This design was run with a modified .lib file in place of the original IHP SG13G2 PDK's. Gate delays, capacitances and power were changed (see the excerpt below), so these are not the results of the original IHP SG13G2. The PDK's .lef, .gds and wire RC files are unchanged.

--- config.mk ---
export PLATFORM = ihp-sg13g2
export DESIGN_NAME = mimc_pow_sequencer_flat
export DESIGN_NICKNAME = d
export VERILOG_FILES = /design/src/rtl/mimc_pow_sequencer_if.sv /design/src/rtl/mimc_pow_sequencer.sv /design/src/flat_wrapper.sv
export SDC_FILE = /design/constraint.sdc
export NUM_CORES = 2
export LEC_CHECK = 0
export BUFFER_PORTS_ARGS = -buffer_cell sg13g2_buf_4
export CAP_MARGIN = 20
export CORE_ASPECT_RATIO = 1.75
export CORE_MARGIN = 25
export CORE_UTILIZATION = 40
export CTS_BUF_LIST = sg13g2_buf_4
export DETAILED_ROUTE_END_ITERATION = 10
export GPL_TIMING_DRIVEN = 0
export LIB_FILES = /design/modified/sg13g2_stdcell_typ_1p20V_25C.lib
export PLACE_DENSITY = 0.6
export SETUP_SLACK_MARGIN = 0.05
export SYNTH_ARGS = -nofsm -noshare
export SYNTH_HDL_FRONTEND = slang
export SYNTH_SLANG_ARGS = --single-unit
--- constraint.sdc ---
create_clock -name clk -period 1.7 [get_ports clk]
set_input_delay 0.34 -clock clk [delete_from_list [all_inputs] [get_ports clk]]
set_output_delay 0.34 -clock clk [all_outputs]
set_load 0.01 [all_outputs]
--- src/rtl/mimc_pow_sequencer_if.sv ---
// Operand/result handshake plus the shared Barrett multiplier bus of the MiMC power sequencer.
// The slave view belongs to the sequencer; the master view is the round controller plus multiplier side.
interface mimc_pow_sequencer_if #(
  parameter int N_BITS = 254
);
  logic              in_valid;
  logic              in_ready;
  logic [N_BITS-1:0] in_data;
  logic              out_valid;
  logic              out_ready;
  logic [N_BITS-1:0] out_data;
  logic              out_err;
  logic              busy;
  logic              mul_rst;
  logic              mul_en;
  logic [N_BITS-1:0] mul_a;
  logic [N_BITS-1:0] mul_b;
  logic [N_BITS-1:0] mul_product;
  logic              mul_done;

  modport slave (
    input  in_valid, in_data, out_ready, mul_product, mul_done,
    output in_ready, out_valid, out_data, out_err, busy, mul_rst, mul_en, mul_a, mul_b
  );

  modport master (
    output in_valid, in_data, out_ready, mul_product, mul_done,
    input  in_ready, out_valid, out_data, out_err, busy, mul_rst, mul_en, mul_a, mul_b
  );
endinterface

--- src/rtl/mimc_pow_sequencer.sv ---
// MiMC S-box y = x^EXP mod p by left-to-right square-and-multiply on an external Barrett multiplier.
//  state     | meaning
//  IDLE      | waiting for operand, in_ready=1
//  MUL_RST   | multiplier held in reset, operands latched
//  MUL_START | mul_en pulse, timeout counter loaded
//  MUL_WAIT  | waiting for mul_done; exponent-bit decision made on exit
//  STEP      | all exponent bits consumed, result registered
//  OUT       | result (or timeout error) held until out_ready
module mimc_pow_sequencer #(
  parameter int N_BITS  = 254,
  parameter int EXP     = 7,
  parameter int TIMEOUT = 64
) (
  input logic clk,
  input logic rst_n,
  mimc_pow_sequencer_if.slave bus
);

  localparam int              EXP_MSB   = $clog2(EXP + 1) - 1;
  localparam int              CW        = $clog2(TIMEOUT + 1);
  localparam logic [31:0]     EXP_VEC   = 32'(EXP);
  localparam logic [4:0]      IDX_START = 5'(EXP_MSB - 1);
  localparam logic [CW-1:0]   TMO_LOAD  = CW'(TIMEOUT);

  typedef enum logic [2:0] {
    S_IDLE,
    S_MUL_RST,
    S_MUL_START,
    S_MUL_WAIT,
    S_STEP,
    S_OUT
  } state_t;

  state_t            state;
  state_t            state_nxt;
  logic [N_BITS-1:0] x_q;
  logic [N_BITS-1:0] acc_q;
  logic [N_BITS-1:0] a_q;
  logic [N_BITS-1:0] b_q;
  logic [N_BITS-1:0] out_data_q;
  logic              out_valid_q;
  logic              out_err_q;
  logic              op_mul_q;
  logic [4:0]        bit_idx_q;
  logic [CW-1:0]     tmo_cnt_q;
  logic              exp_bit;
  logic              take_mul;
  logic              last_op;

  always_ff @(posedge clk or negedge rst_n) begin
    if (!rst_n) begin
      state <= S_IDLE;
    end else begin
      state <= state_nxt;
    end
  end

  // A square is followed by a multiply when the current exponent bit is set;
  // otherwise the bit index moves down, and running past bit 0 ends the exponentiation.
  always_comb begin
    state_nxt = state;
    exp_bit   = EXP_VEC[bit_idx_q];
    take_mul  = !op_mul_q && exp_bit;
    last_op   = !take_mul && (bit_idx_q == 5'd0);
    case (state)
      S_IDLE:      if (bus.in_valid) state_nxt = S_MUL_RST;
      S_MUL_RST:   state_nxt = S_MUL_START;
      S_MUL_START: state_nxt = S_MUL_WAIT;
      S_MUL_WAIT: begin
        if (bus.mul_done) begin
          state_nxt = last_op ? S_STEP : S_MUL_RST;
        end else if (tmo_cnt_q == '0) begin
          state_nxt = S_OUT;
        end
      end
      S_STEP:      state_nxt = S_OUT;
      S_OUT:       if (bus.out_ready) state_nxt = S_IDLE;
      default:     state_nxt = S_IDLE;
    endcase
  end

  always_ff @(posedge clk or negedge rst_n) begin
    if (!rst_n) begin
      x_q         <= '0;
      acc_q       <= '0;
      a_q         <= '0;
      b_q         <= '0;
      out_data_q  <= '0;
      out_valid_q <= 1'b0;
      out_err_q   <= 1'b0;
      op_mul_q    <= 1'b0;
      bit_idx_q   <= '0;
      tmo_cnt_q   <= '0;
    end else begin
      case (state)
        S_IDLE: begin
          if (bus.in_valid) begin
            x_q       <= bus.in_data;
            acc_q     <= bus.in_data;
            bit_idx_q <= IDX_START;
            op_mul_q  <= 1'b0;
          end
        end
        S_MUL_RST: begin
          a_q <= acc_q;
          b_q <= op_mul_q ? x_q : acc_q;
        end
        S_MUL_START: begin
          tmo_cnt_q <= TMO_LOAD;
        end
        S_MUL_WAIT: begin
          if (bus.mul_done) begin
            acc_q <= bus.mul_product;
            if (take_mul) begin
              op_mul_q <= 1'b1;
            end else begin
              op_mul_q <= 1'b0;
              if (!last_op) bit_idx_q <= bit_idx_q - 5'd1;
            end
          end else if (tmo_cnt_q == '0) begin
            out_err_q   <= 1'b1;
            out_data_q  <= '0;
            out_valid_q <= 1'b1;
          end else begin
            tmo_cnt_q <= tmo_cnt_q - 1'b1;
          end
        end
        S_STEP: begin
          out_data_q  <= acc_q;
          out_valid_q <= 1'b1;
        end
        S_OUT: begin
          if (bus.out_ready) begin
            out_valid_q <= 1'b0;
            out_err_q   <= 1'b0;
          end
        end
        default: ;
      endcase
    end
  end

  // Multiplier reset must also follow the system reset without waiting for a clock.
  assign bus.mul_rst   = ~rst_n | (state == S_MUL_RST);
  assign bus.mul_en    = (state == S_MUL_START);
  assign bus.mul_a     = a_q;
  assign bus.mul_b     = b_q;
  assign bus.in_ready  = (state == S_IDLE);
  assign bus.busy      = (state != S_IDLE);
  assign bus.out_valid = out_valid_q;
  assign bus.out_data  = out_data_q;
  assign bus.out_err   = out_err_q;

endmodule
--- src/flat_wrapper.sv ---
// flat-port wrapper written by rule: the top's interface ports become plain ports
module mimc_pow_sequencer_flat 
#(
  parameter int N_BITS  = 254,
  parameter int EXP     = 7,
  parameter int TIMEOUT = 64
)
  (clk, rst_n, bus_in_valid, bus_in_data, bus_out_ready, bus_mul_product, bus_mul_done, bus_in_ready, bus_out_valid, bus_out_data, bus_out_err, bus_busy, bus_mul_rst, bus_mul_en, bus_mul_a, bus_mul_b);
  mimc_pow_sequencer_if #(.N_BITS(N_BITS)) bus_i ();
  input logic clk;
  input logic rst_n;
  input wire logic [$bits(bus_i.in_valid)-1:0] bus_in_valid;
  input wire logic [$bits(bus_i.in_data)-1:0] bus_in_data;
  input wire logic [$bits(bus_i.out_ready)-1:0] bus_out_ready;
  input wire logic [$bits(bus_i.mul_product)-1:0] bus_mul_product;
  input wire logic [$bits(bus_i.mul_done)-1:0] bus_mul_done;
  output wire logic [$bits(bus_i.in_ready)-1:0] bus_in_ready;
  output wire logic [$bits(bus_i.out_valid)-1:0] bus_out_valid;
  output wire logic [$bits(bus_i.out_data)-1:0] bus_out_data;
  output wire logic [$bits(bus_i.out_err)-1:0] bus_out_err;
  output wire logic [$bits(bus_i.busy)-1:0] bus_busy;
  output wire logic [$bits(bus_i.mul_rst)-1:0] bus_mul_rst;
  output wire logic [$bits(bus_i.mul_en)-1:0] bus_mul_en;
  output wire logic [$bits(bus_i.mul_a)-1:0] bus_mul_a;
  output wire logic [$bits(bus_i.mul_b)-1:0] bus_mul_b;
  assign bus_i.in_valid = bus_in_valid;
  assign bus_i.in_data = bus_in_data;
  assign bus_i.out_ready = bus_out_ready;
  assign bus_i.mul_product = bus_mul_product;
  assign bus_i.mul_done = bus_mul_done;
  assign bus_in_ready = bus_i.in_ready;
  assign bus_out_valid = bus_i.out_valid;
  assign bus_out_data = bus_i.out_data;
  assign bus_out_err = bus_i.out_err;
  assign bus_busy = bus_i.busy;
  assign bus_mul_rst = bus_i.mul_rst;
  assign bus_mul_en = bus_i.mul_en;
  assign bus_mul_a = bus_i.mul_a;
  assign bus_mul_b = bus_i.mul_b;
  mimc_pow_sequencer #(.N_BITS(N_BITS), .EXP(EXP), .TIMEOUT(TIMEOUT)) u_core (.clk(clk), .rst_n(rst_n), .bus(bus_i));
endmodule
--- ihp-sg13g2_excerpts/config.mk ---
# Excerpt of ihp-sg13g2/config.mk
# The design's config.mk overrides what is set with ?=.
export DONT_USE_CELLS += \
sg13g2_lgcp_1 \
sg13g2_sighold \
sg13g2_slgcp_1 \
sg13g2_dfrbp_2
export CORE_MARGIN ?= 17.5
export PLACE_DENSITY ?= 0.65
export MIN_ROUTING_LAYER    ?= Metal2
export MAX_ROUTING_LAYER    ?= Metal5
--- ihp-sg13g2_excerpts/tech.lef ---
# Excerpt of ihp-sg13g2/lef/sg13g2_tech.lef
LAYER Metal1
  TYPE ROUTING ;
  DIRECTION HORIZONTAL ;
  PITCH 0.42 ;
  WIDTH 0.16 ;
END Metal1
LAYER Metal2
  TYPE ROUTING ;
  DIRECTION VERTICAL ;
  PITCH 0.48 ;
  WIDTH 0.20 ;
END Metal2
LAYER Metal3
  TYPE ROUTING ;
  DIRECTION HORIZONTAL ;
  PITCH 0.42 ;
  WIDTH 0.20 ;
END Metal3
LAYER Metal4
  TYPE ROUTING ;
  DIRECTION VERTICAL ;
  PITCH 0.48 ;
  WIDTH 0.20 ;
END Metal4
LAYER Metal5
  TYPE ROUTING ;
  DIRECTION HORIZONTAL ;
  PITCH 0.42 ;
  WIDTH 0.20 ;
END Metal5
# Excerpt of ihp-sg13g2/lef/sg13g2_stdcell.lef
SITE CoreSite
  CLASS CORE ;
  SIZE 0.48 BY 3.78 ;
END CoreSite
--- ihp-sg13g2_excerpts/setRC.tcl ---
# Excerpt of ihp-sg13g2/setRC.tcl
# kohm/um and pF/um, for estimates until the routed wires are extracted.
set_layer_rc -layer Metal2 -resistance 2.53519E-03 -capacitance 1.69121E-04
set_layer_rc -layer Metal3 -resistance 1.54329E-03 -capacitance 1.82832E-04
set_layer_rc -layer Metal4 -resistance 6.31424E-04 -capacitance 1.66454E-04
set_layer_rc -layer Metal5 -resistance 6.84051E-04 -capacitance 8.57431E-05
set_wire_rc -signal -resistance 2.07259E-03 -capacitance 1.73072E-04
set_wire_rc -clock -resistance 2.48603E-03 -capacitance 1.44812E-04
--- ihp-sg13g2_excerpts/modified/cells.lib ---
/* modified .lib: these are not the original PDK's values */
/* Excerpt of the modified library that the flow read. It holds, for a selection of cell families,
   the type with the most instances after synthesis. It also covers part of the worst setup path
   after layout. Delay tables are given for some arcs of that path, cut to the rows and columns near
   its slews and loads. The other tables are samples, cut to their first index points. Other cells,
   attributes and tables are omitted. */
/* /design/modified/sg13g2_stdcell_typ_1p20V_25C.lib (modified) */
library (sg13g2_stdcell_typ_1p20V_25C) {
  delay_model : table_lookup;
  capacitive_load_unit (1,pf);
  leakage_power_unit : "1pW";
  time_unit : "1ns";
  voltage_unit : "1V";
  nom_voltage : 1.2;
  power_lut_template (POWER_7x7ds1) {
    variable_1 : input_transition_time;
    variable_2 : total_output_net_capacitance;
  }
  lu_table_template (TIMING_DELAY_7x7ds1) {
    variable_1 : input_net_transition;
    variable_2 : total_output_net_capacitance;
  }
  power_lut_template (passive_POWER_7x1ds1) {
    variable_1 : input_transition_time;
  }
  cell (sg13g2_a21oi_1) {
    area : 9.072;
    cell_leakage_power : 144.241;
    pin (Y) {
      direction : "output";
      function : "!((A1*A2)+B1)";
      timing () {
        related_pin : "A1";
        timing_sense : negative_unate;
        timing_type : combinational;
        cell_rise (TIMING_DELAY_7x7ds1) {
          index_1 ("0.0186, 0.0966");
          index_2 ("0.001, 0.0234");
          values ( \
            "0.0375282, 0.142962", \
            "0.0581182, 0.16893" \
          );
        }
      }
    }
    pin (A1) {
      direction : "input";
      capacitance : 0.00325503;
    }
    pin (A2) {
      direction : "input";
      capacitance : 0.00329345;
    }
    pin (B1) {
      direction : "input";
      capacitance : 0.00310855;
    }
  }
  cell (sg13g2_and2_1) {
    area : 9.072;
    cell_leakage_power : 169.26;
    pin (X) {
      direction : "output";
      function : "(A*B)";
      timing () {
        related_pin : "A";
        timing_sense : positive_unate;
        timing_type : combinational;
        cell_rise (TIMING_DELAY_7x7ds1) {
          index_1 ("0.0186, 0.0966, 0.174");
          index_2 ("0.001, 0.0234");
          values ( \
            "0.0590048, 0.120223", \
            "0.0876536, 0.149738", \
            "0.106454, 0.169274" \
          );
        }
      }
    }
    pin (A) {
      direction : "input";
      capacitance : 0.00193235;
    }
    pin (B) {
      direction : "input";
      capacitance : 0.00192745;
    }
  }
  cell (sg13g2_buf_1) {
    area : 7.2576;
    cell_leakage_power : 137.896;
    pin (X) {
      direction : "output";
      function : "A";
    }
    pin (A) {
      direction : "input";
      capacitance : 0.00203705;
    }
  }
  cell (sg13g2_buf_2) {
    area : 9.072;
    pin (X) {
      direction : "output";
      function : "A";
      timing () {
        related_pin : "A";
        timing_sense : positive_unate;
        timing_type : combinational;
        cell_rise (TIMING_DELAY_7x7ds1) {
          index_1 ("0.0186, 0.0966, 0.174");
          index_2 ("0.001, 0.0468, 0.078, 0.1296");
          values ( \
            "0.0285948, 0.064363, 0.0866832, 0.123378", \
            "0.0476893, 0.0840087, 0.106304, 0.142974", \
            "0.0600438, 0.0971188, 0.119449, 0.156164" \
          );
        }
      }
    }
    pin (A) {
      direction : "input";
      capacitance : 0.00235733;
    }
  }
  cell (sg13g2_dfrbpq_1) {
    area : 48.9888;
    cell_leakage_power : 372.677;
    pin (Q) {
      direction : "output";
      function : "IQ";
      timing () {
        related_pin : "CLK";
        timing_sense : non_unate;
        timing_type : rising_edge;
        cell_rise (TIMING_DELAY_7x7ds1) {
          index_1 ("0.0186, 0.0966");
          index_2 ("0.001, 0.0234");
          values ( \
            "0.104729, 0.148443", \
            "0.129902, 0.174" \
          );
        }
      }
    }
    pin (CLK) {
      direction : "input";
      capacitance : 0.00238192;
      internal_power () {
        rise_power (passive_POWER_7x1ds1) {
          index_1 ("0.0186, 0.0966");
          values ( \
            "0.00894791, 0.00863501" \
          );
        }
      }
    }
    pin (D) {
      direction : "input";
      capacitance : 0.00122087;
    }
    pin (RESET_B) {
      direction : "input";
      capacitance : 0.00437453;
    }
    ff (IQ,IQN) {
      clear : "RESET_B'";
      clocked_on : "CLK";
      next_state : "D";
    }
  }
  cell (sg13g2_inv_1) {
    area : 5.4432;
    cell_leakage_power : 68.6735;
    pin (Y) {
      direction : "output";
      function : "!(A)";
      timing () {
        related_pin : "A";
        timing_sense : negative_unate;
        timing_type : combinational;
        cell_rise (TIMING_DELAY_7x7ds1) {
          index_1 ("0.0186, 0.0966, 0.174");
          index_2 ("0.001, 0.0234, 0.039");
          values ( \
            "0.0111049, 0.0458443, 0.069194", \
            "0.02151, 0.0687847, 0.0930647", \
            "0.026708, 0.0869562, 0.114068" \
          );
        }
      }
    }
    pin (A) {
      direction : "input";
      capacitance : 0.00295347;
    }
  }
  cell (sg13g2_mux2_1) {
    area : 18.144;
    cell_leakage_power : 219.242;
    pin (X) {
      direction : "output";
      function : "(!S*A0)+(S*A1)";
      timing () {
        related_pin : "A0";
        timing_sense : positive_unate;
        timing_type : combinational;
        cell_rise (TIMING_DELAY_7x7ds1) {
          index_1 ("0.0186, 0.0966");
          index_2 ("0.001, 0.0234, 0.039");
          values ( \
            "0.0567666, 0.107509, 0.139404", \
            "0.0822841, 0.133266, 0.16523" \
          );
        }
      }
      internal_power () {
        related_pin : "S";
        rise_power (POWER_7x7ds1) {
          index_1 ("0.0186, 0.0966, 0.174");
          index_2 ("0.001, 0.0234, 0.039");
          values ( \
            "0.00789679, 0.00822791, 0.00825184", \
            "0.00781732, 0.00813166, 0.00818246", \
            "0.00779018, 0.00804292, 0.00809651" \
          );
        }
      }
    }
    pin (A0) {
      direction : "input";
      capacitance : 0.00289177;
    }
    pin (A1) {
      direction : "input";
      capacitance : 0.00299999;
    }
    pin (S) {
      direction : "input";
      capacitance : 0.00525232;
    }
  }
  cell (sg13g2_nand2_1) {
    area : 7.2576;
    cell_leakage_power : 76.3709;
    pin (Y) {
      direction : "output";
      function : "!(A*B)";
      timing () {
        related_pin : "B";
        timing_sense : negative_unate;
        timing_type : combinational;
        cell_rise (TIMING_DELAY_7x7ds1) {
          index_1 ("0.0186, 0.0966");
          index_2 ("0.001, 0.0234");
          values ( \
            "0.0248904, 0.0848228", \
            "0.0491024, 0.125465" \
          );
        }
      }
    }
    pin (A) {
      direction : "input";
      capacitance : 0.00210673;
    }
    pin (B) {
      direction : "input";
      capacitance : 0.00217403;
    }
  }
  cell (sg13g2_nor2_1) {
    area : 7.2576;
    pin (Y) {
      direction : "output";
      function : "!(A+B)";
      timing () {
        related_pin : "B";
        timing_sense : negative_unate;
        timing_type : combinational;
        cell_fall (TIMING_DELAY_7x7ds1) {
          index_1 ("0.0186, 0.0966, 0.174");
          index_2 ("0.001, 0.0234, 0.039");
          values ( \
            "0.0109693, 0.0368703, 0.0541055", \
            "0.0215982, 0.0598905, 0.0785955", \
            "0.0272718, 0.0770785, 0.099094" \
          );
        }
      }
    }
    pin (A) {
      direction : "input";
      capacitance : 0.00316231;
    }
    pin (B) {
      direction : "input";
      capacitance : 0.00303582;
    }
  }
  cell (sg13g2_nor2b_1) {
    area : 9.072;
    cell_leakage_power : 127.653;
    pin (Y) {
      direction : "output";
      function : "!(A+!B_N)";
    }
    pin (A) {
      direction : "input";
      capacitance : 0.00304042;
    }
    pin (B_N) {
      direction : "input";
      capacitance : 0.00235657;
    }
  }
  cell (sg13g2_o21ai_1) {
    area : 9.072;
    cell_leakage_power : 117.775;
    pin (Y) {
      direction : "output";
      function : "!((A1+A2)*B1)";
      timing () {
        related_pin : "A1";
        timing_sense : negative_unate;
        timing_type : combinational;
        cell_rise (TIMING_DELAY_7x7ds1) {
          index_1 ("0.0186, 0.0966, 0.174");
          index_2 ("0.001, 0.0234");
          values ( \
            "0.043447, 0.145358", \
            "0.0619764, 0.166421", \
            "0.0740246, 0.184447" \
          );
        }
      }
      internal_power () {
        related_pin : "B1";
        rise_power (POWER_7x7ds1) {
          index_1 ("0.0186, 0.0966, 0.174");
          index_2 ("0.001, 0.0234");
          values ( \
            "0.00124282, 0.0016197", \
            "0.00113027, 0.00144649", \
            "0.00123908, 0.00134034" \
          );
        }
      }
    }
    pin (A1) {
      direction : "input";
      capacitance : 0.00316926;
    }
    pin (A2) {
      direction : "input";
      capacitance : 0.00314016;
    }
    pin (B1) {
      direction : "input";
      capacitance : 0.00301705;
    }
  }
  cell (sg13g2_or2_1) {
    area : 9.072;
    cell_leakage_power : 124.087;
    pin (X) {
      direction : "output";
      function : "(A+B)";
      timing () {
        related_pin : "A";
        timing_sense : positive_unate;
        timing_type : combinational;
        cell_rise (TIMING_DELAY_7x7ds1) {
          index_1 ("0.0186, 0.0966");
          index_2 ("0.001, 0.0234");
          values ( \
            "0.049039, 0.106437", \
            "0.0813714, 0.139224" \
          );
        }
      }
    }
    pin (A) {
      direction : "input";
      capacitance : 0.00212313;
    }
    pin (B) {
      direction : "input";
      capacitance : 0.00197552;
    }
  }
}
Results with the modified .lib:
# Word-level counts from Yosys, hierarchy flattened
# Memory sizes are Yosys's and may differ from the RTL's.
# Cells that the tools add are included.
totals:
  mem_bits_ro: 32
  n_memories: 1
  wordCells: 83
  in_bits: 513
  regBits: 1288
op_classes:
  muxes: 31
  reduce_logical: 21
  order_cmp: 1
  addsub: 2
  n_eq_ne: 14
  bitwise_logic: 2
mem_list:
  columns: ["memory", "depth", "word_bits", "rd", "rd_ports_with_merged_regs", "wr", "line", "source"]
  rows:
  - ["(no name shown)", 32, 1, 1, 0, 0, "mimc_pow_sequencer.sv:62", "exp_bit = EXP_VEC[bit_idx_q];"]
op_table:
  columns: ["operator", "n"]
  rows:
  - ["254-bit two-way mux", 5]
  - ["254-bit case mux with 2 select lines", 2]
  - ["5-bit two-way mux", 4]
  - ["3-bit case mux with 6 select lines", 1]
  - ["3-bit two-way mux", 5]
  - ["7-bit two-way mux", 2]
  - ["2-bit inequality test (second input constant)", 7]
  - ["7-bit case mux with 2 select lines", 1]
  - ["3-bit AND reduction", 4]
  - ["5-bit case mux with 2 select lines", 1]
  - ["4-bit AND reduction", 2]
  - ["2-bit nonzero test", 4]
  - ["7-bit logical NOT", 1]
  - ["1-bit two-way mux", 7]
  - ["7-bit by 1-bit subtractor with 7-bit output (second input constant)", 1]
  - ["3-bit by 2-bit equality test with 1-bit output (second input constant)", 2]
  - ["3-bit equality test (second input constant)", 2]
  - ["5-bit by 6-bit less-than comparator with 1-bit output (second input constant)", 1]
  - ["3-bit nonzero test", 2]
  - ["5-bit logical NOT", 1]
  - ["5-bit AND reduction", 1]
  - ["5-bit by 1-bit subtractor with 5-bit output (second input constant)", 1]
  - ["1-bit case mux with 2 select lines", 2]
  - ["3-bit by 1-bit equality test with 1-bit output (second input constant)", 1]
  - ["other kinds (9)", 11]

# Depth between registers and ports, before layout
logic_depth:
  word_depth: 9
  ltp_mapped: 10

# Worst setup path after synthesis
# No wires, ideal clock.
synth_timing:
  path_type: "input -> register"
  from: "in bus_mul_done"
  to: "reg u_core.acc_q[100]"
  t_arrival_ns: 0.834
  path_buffers: 6
  setup_slack_ns: 0.786
  setup_ns: 0.079
  t_required_ns: 1.621
  stages: 9
  cell_sequence: "buf_2 and2_1 buf_2 a22oi_1 buf_1 buf_4 buf_2 buf_4 mux2_1"
synth_between:
  elab_chain_len: 2
synth_rtl:
  columns: ["element", "line", "source"]
  rows:
  - ["from (decl)", "flat_wrapper.sv:16", "input wire logic [$bits(bus_i.mul_done)-1:0] bus_mul_done;"]
  - ["2-bit inequality test (no source line)", null, null]
  - ["3-bit AND reduction (no source line)", null, null]
  - ["to (signal assigned)", "mimc_pow_sequencer.sv:99", "acc_q <= bus.in_data;"]
  - ["to (signal assigned)", "mimc_pow_sequencer.sv:113", "acc_q <= bus.mul_product;"]
  - ["to (decl)", "mimc_pow_sequencer.sv:37", "logic [N_BITS-1:0] acc_q;"]
# Every way passes these cells.
# A chain may end at the register's enable or synchronous reset.

# Worst setup path after layout
layout_timing:
  from: "reg u_core.state[1]"
  to: "out bus_mul_rst"
layout_between:
  elab_chain_len: 2
layout_rtl:
  columns: ["element", "line", "source"]
  rows:
  - ["from (decl)", "mimc_pow_sequencer.sv:34", "state_t state;"]
  - ["from (signal assigned)", "mimc_pow_sequencer.sv:54", "state <= state_nxt;"]
  - ["3-bit by 1-bit equality test with 1-bit output", "mimc_pow_sequencer.sv:144", "assign bus.mul_rst = ~rst_n | (state == S_MUL_RST);"]
  - ["1-bit OR", "mimc_pow_sequencer.sv:144", null]
  - ["to (decl)", "flat_wrapper.sv:22", "output wire logic [$bits(bus_i.mul_rst)-1:0] bus_mul_rst;"]
# Every way passes these cells.

# The excerpt's cells in the synthesized netlist
synth_cell_usage:
  columns: ["cell_type", "n", "total_area_um2"]
  rows:
  - ["dfrbpq_1", 1288, 63097.6]
  - ["mux2_1", 1017, 18452.4]
  - ["o21ai_1", 524, 4753.7]
  - ["nand2_1", 518, 3759.4]
  - ["buf_1", 344, 2496.6]
  - ["a21oi_1", 261, 2367.8]
  - ["inv_1", 260, 1415.2]
  - ["nor2b_1", 258, 2340.6]
  - ["buf_2", 138, 1251.9]
  - ["nor2_1", 13, 94.3]
  - ["and2_1", 4, 36.3]
  - ["or2_1", 3, 27.2]
  - ["other types (13)", 125, 2135.5]
  - ["total", 4753, 102228.7]

# Cell delays on the worst setup path of the routed design
# Loads are pin plus wire capacitance. Wire resistance can move a delay away from a plain table lookup.
layout_path_start:
  path_type: "register -> output"
  launch_clk_at_ns: 0.3174
layout_arcs:
  columns: ["cell_type", "arc", "edges", "input_wire_delay_ns", "in_slew_ns", "fanout", "load_pF", "arc_delay_ns"]
  rows:
  - ["dfrbpq_1", "CLK->Q", "rise->rise", 0.0000, 0.0256, 1, 0.0034, 0.1116]
  - ["buf_2", "A->X", "rise->rise", 0.0000, 0.0171, 8, 0.0324, 0.0523]
  - ["nor2_1", "B->Y", "rise->fall", 0.0008, 0.0382, 4, 0.0129, 0.0290]
  - ["nand2_1", "B->Y", "fall->rise", 0.0001, 0.0256, 1, 0.0032, 0.0329]
  - ["buf_2", "A->X", "rise->rise", 0.0000, 0.0254, 5, 0.0401, 0.0598]
  - ["buf_4", "A->X", "rise->rise", 0.0010, 0.0464, 7, 0.0915, 0.0797]
  - ["buf_2", "A->X", "rise->rise", 0.0022, 0.0546, 7, 0.0526, 0.0762]
  - ["buf_2", "A->X", "rise->rise", 0.0014, 0.0583, 3, 0.0236, 0.0558]
  - ["buf_1", "A->X", "rise->rise", 0.0002, 0.0298, 8, 0.0786, 0.1375]
  - ["nand2_1", "B->Y", "rise->fall", 0.0003, 0.1643, 1, 0.0046, 0.0862]
  - ["buf_4", "A->X", "fall->fall", 0.0000, 0.0507, 1, 0.0276, 0.0488]
layout_path_end:
  t_arrival_ns: 1.0944
  t_required_ns: 1.3600
  setup_slack_ns: 0.2656

Results with the modified .lib:
==> summary.txt <==
Status
  • Status: finished, violations left
  • Failing checks: fanout limit

Yosys
  • Seq/Total Area, Yosys: 0.617
  • Area contributors post-synth: dfrbpq_1, mux2_1, o21ai_1
  • YS warnings: 1
  • #FFs+latches synth: about 1300
  • Synthesized instance count: between 4000 and 5000
  • Post-synth cell types: 25
  • Mapped Area: ~0.1 mm^2
  • Net Count, Synth: around 5300
  • Largest area contributor in the netlist: dfrbpq_1
  • Synth Area per Inst: about 22 um^2
  • Share of the synthesized area in the top cell type: 0.617

Finish
  • Util after Layout: 0.509
  • Fill count: about 14000
  • Area growth syn-to-layout: 26.4%
  • Sequential cell area: around 0.063 mm^2
  • Antenna Cells: 0
  • Commonest non-fill, non-tap cell in the layout: buf_4
  • Final Non-Filler Cells: just under 7000
  • Fin nets: around 7300
  • Share of layout cells above drive strength 1: 0.263
  • Most frequent cells in the layout: buf_4, dfrbpq_1, mux2_1
  • Multi-input gate area in the final layout: between 0.03 and 0.04 mm^2

Global route
  • First-pass GRT wire length: ~440000 um
  • Top Usage Layer GRT: Metal2
  • GRT Metal4 Usage: 0.00430
  • Metal2 Use GR: 0.307
  • Metal3 GRT Util: 0.224
  • Grt ovf: 0
  • Total track usage: 0.132
  • Largest net degree at the start of global routing: 17
  • Initial antenna violation count: 4
  • Vias in the first global route: 45100

Place
  • Post-Place Cells: ~6500
  • Post-DP HPWL: approximately 270000 um
  • Post-place setup slack: between 0.2 and 0.3 ns
  • Port buffer count: approximately 1300
  • GPL Wtd Cong: around 0.66

Clock tree
  • Root buffer cell: buf_4
  • CTS tree: done
  • CTS resizes: 0
  • Max Buffers Root-to-Sink: 4
  • Postcts setup bufs: 0
  • Sinks on Clock Net: between 1000 and 1500
  • Clock-pin slew on the worst setup and hold paths: approximately 0.030 ns
  • Htree depth: 5
  • CTS buffer count: around 260
  • Hold-fix buffers at CTS: 0
  • Latest clock arrival within the worst-skew pair: roughly 0.33 ns

STA
  • Unrepaired setup endpoints after global routing: no
  • Max Slew Vio Count: 0
  • Max-fanout violation count: 1
  • Final hold vios: 0
  • Slew at the pin closest to its max-slew limit: just over 0.3 ns
  • Final Cycle Share: 0.844
  • Crit path time final: about 1.4 ns
  • Fmax: about 0.7 GHz
  • Slew headroom: 0.879
  • Setup ws final: 0.266 ns
  • Final setup vio count: 0
  • Layout Skew: 0.0120 ns

Min path
  • Min-delay worst type: in2reg

Detailed routing
  • Average vias per placed instance: roughly 6
  • Final ANT Viol Nets: 0
  • Vias: roughly 43000
  • Wl on Metal2: between 150000 and 200000 um
  • DR WL Metal3: around 150000 um
  • Wirelength per Cell: ~47 um
  • First-pass iteration count of the detailed router: 5
  • Metal4 routed WL: ~9400 um
  • DRT iter0 DRCs: roughly 2500
  • DRT Wirelength: ~330000 um
  • DRC errors left: 0

Die
  • # rows: about 180
  • Die height: slightly above 700 um
  • Tapcells: 0
  • Initial Util: 0.403
  • Die Wd: between 400 and 500 um
  • IO Pins: about 1300
  • Die area: approximately 0.31 mm^2
  • Total core area: around 0.25 mm^2

Power and ir drop
  • VDD IR max: 15.6 mV
  • Internal: around 73000 uW
  • Psw: between 30000 and 40000 uW
  • Pwr dens: 829 mW/mm^2
  • Comb pwr share: 0.387
  • Net Sw Frac: 0.321
  • Flop pwr share: 0.505
  • Clock power share: 0.108
  • Leakage: roughly 7.9 uW

Worst setup path
  • Crit path required time: 1.36 ns
  • CP max FO: 8
  • CP Capture Type: output port
  • Worst Path Class, Setup: reg2out
  • Arrival @ worst endpoint: ~1.1 ns
  • Crit start category: register

Run
  • Max-cap violations: 0
-- cell type report --
class	count	share of cell area
Sequential cell	1288	0.488
Clock inverter	141	0.00657
Clock buffer	273	0.0307
Multi-Input combinational cell	2631	0.249
Buffer	574	0.0427
Timing Repair Buffer	1776	0.172
Inverter	260	0.0110
-- cells by family (layout without fill, tap and decap cells) --
kind of cell,count (synthesis),count (layout),share of synthesized area
flip-flops,1288,1288,0.617
multiplexers,1017,1017,0.181
buffers and inverters,834,3024,0.0678
AND/OR/NAND/NOR,826,826,0.0644
AO/OA/AOI/OAI,788,788,0.0700
-- critical path, cell delays in order, from the launching register on --
cell and delay (ns):
dfrbpq_1 0.11, buf_2 0.05, nor2_1 0.03, nand2_1 0.03, buf_2 0.06, buf_4 0.08
buf_2 0.08, buf_2 0.06, buf_1 0.14, nand2_1 0.09, buf_4 0.05
-- worst paths after layout --
kind	slack, ns	end	cells after the start	from
worst max register to register	0.43	u_core.bus.out_data[186]$_DFFE_PN0P_	12	u_core.tmo_cnt_q[0]$_DFFE_PN0P_
max in group asynchronous	0.93	u_core.bus.out_data[19]$_DFFE_PN0P_	6	rst_n
worst min-delay path	0.14	u_core.x_q[32]$_DFFE_PN0P_	2	bus_in_data[32]
worst max-delay path	0.27	bus_mul_rst	10	u_core.state[1]$_DFFE_PN0P_
worst min register to register	0.17	u_core.bit_idx_q[4]$_DFFE_PN0P_	1	u_core.bit_idx_q[4]$_DFFE_PN0P_
min in group asynchronous	0.35	u_core.x_q[146]$_DFFE_PN0P_	3	rst_n
-- metrics by stage --
stage	TNS [ns]	power, uW	hold WS, ns	cell area [um^2]
final	0	107000	0.141	129000
after global routing	0	113000	0.0237	129000
after CTS	0	107000	0.0679	129000
after detailed placement	0	95900	0.167	124000
after global placement	-3452.71	94300	0.167	121000
after floorplan	0	75300	0.161	102000
-- power by group through the flow --
stage / clock network [uW] / registers, uW / logic, uW
final: 11600 / 54000 / 41500
after global routing: 12800 / 55000 / 45300
after CTS: 11500 / 54000 / 42000
after detailed placement: 0 / 54100 / 41800
after global placement: 0 / 54500 / 39900
after floorplan: 0 / 54600 / 20700
-- state kept, by name (all words and copies together) (netlist names) --
register              cells
u_core.bus.mul_b        254
u_core.bus.mul_a        254
u_core.bus.out_valid      1
u_core.bus.out_data     254
u_core.bus.out_err        1
u_core.state              3
u_core.bit_idx_q          5
u_core.acc_q            254
u_core.x_q              254
u_core.op_mul_q           1
u_core.tmo_cnt_q          7
-- Yosys cell counts --
cell type / n
a21o_1: 2
a21oi_1: 261
a22oi_1: 1
and2_1: 4
buf_1: 344
buf_16: 7
buf_2: 138
buf_4: 61
buf_8: 24
dfrbpq_1: 1288
inv_1: 260
mux2_1: 1017
nand2_1: 518
nand2b_1: 7
nand3b_1: 3
nand4_1: 4
nor2_1: 13
nor2b_1: 258
nor3_1: 10
nor4_1: 1
nor4_2: 2
o21ai_1: 524
or2_1: 3
or3_1: 2
or4_1: 1
-- per-layer routing --
| layer | vias up | share of wire |
|---|---|---|
| Metal1 | 21000 | - |
| Metal2 | 20600 | 0.50 |
| Metal3 | 945 | 0.47 |
| Metal4 | 2 | 0.029 |
| Metal5 | - | 0.0000061 |
Note: power is estimated with default switching activity, not from simulation.
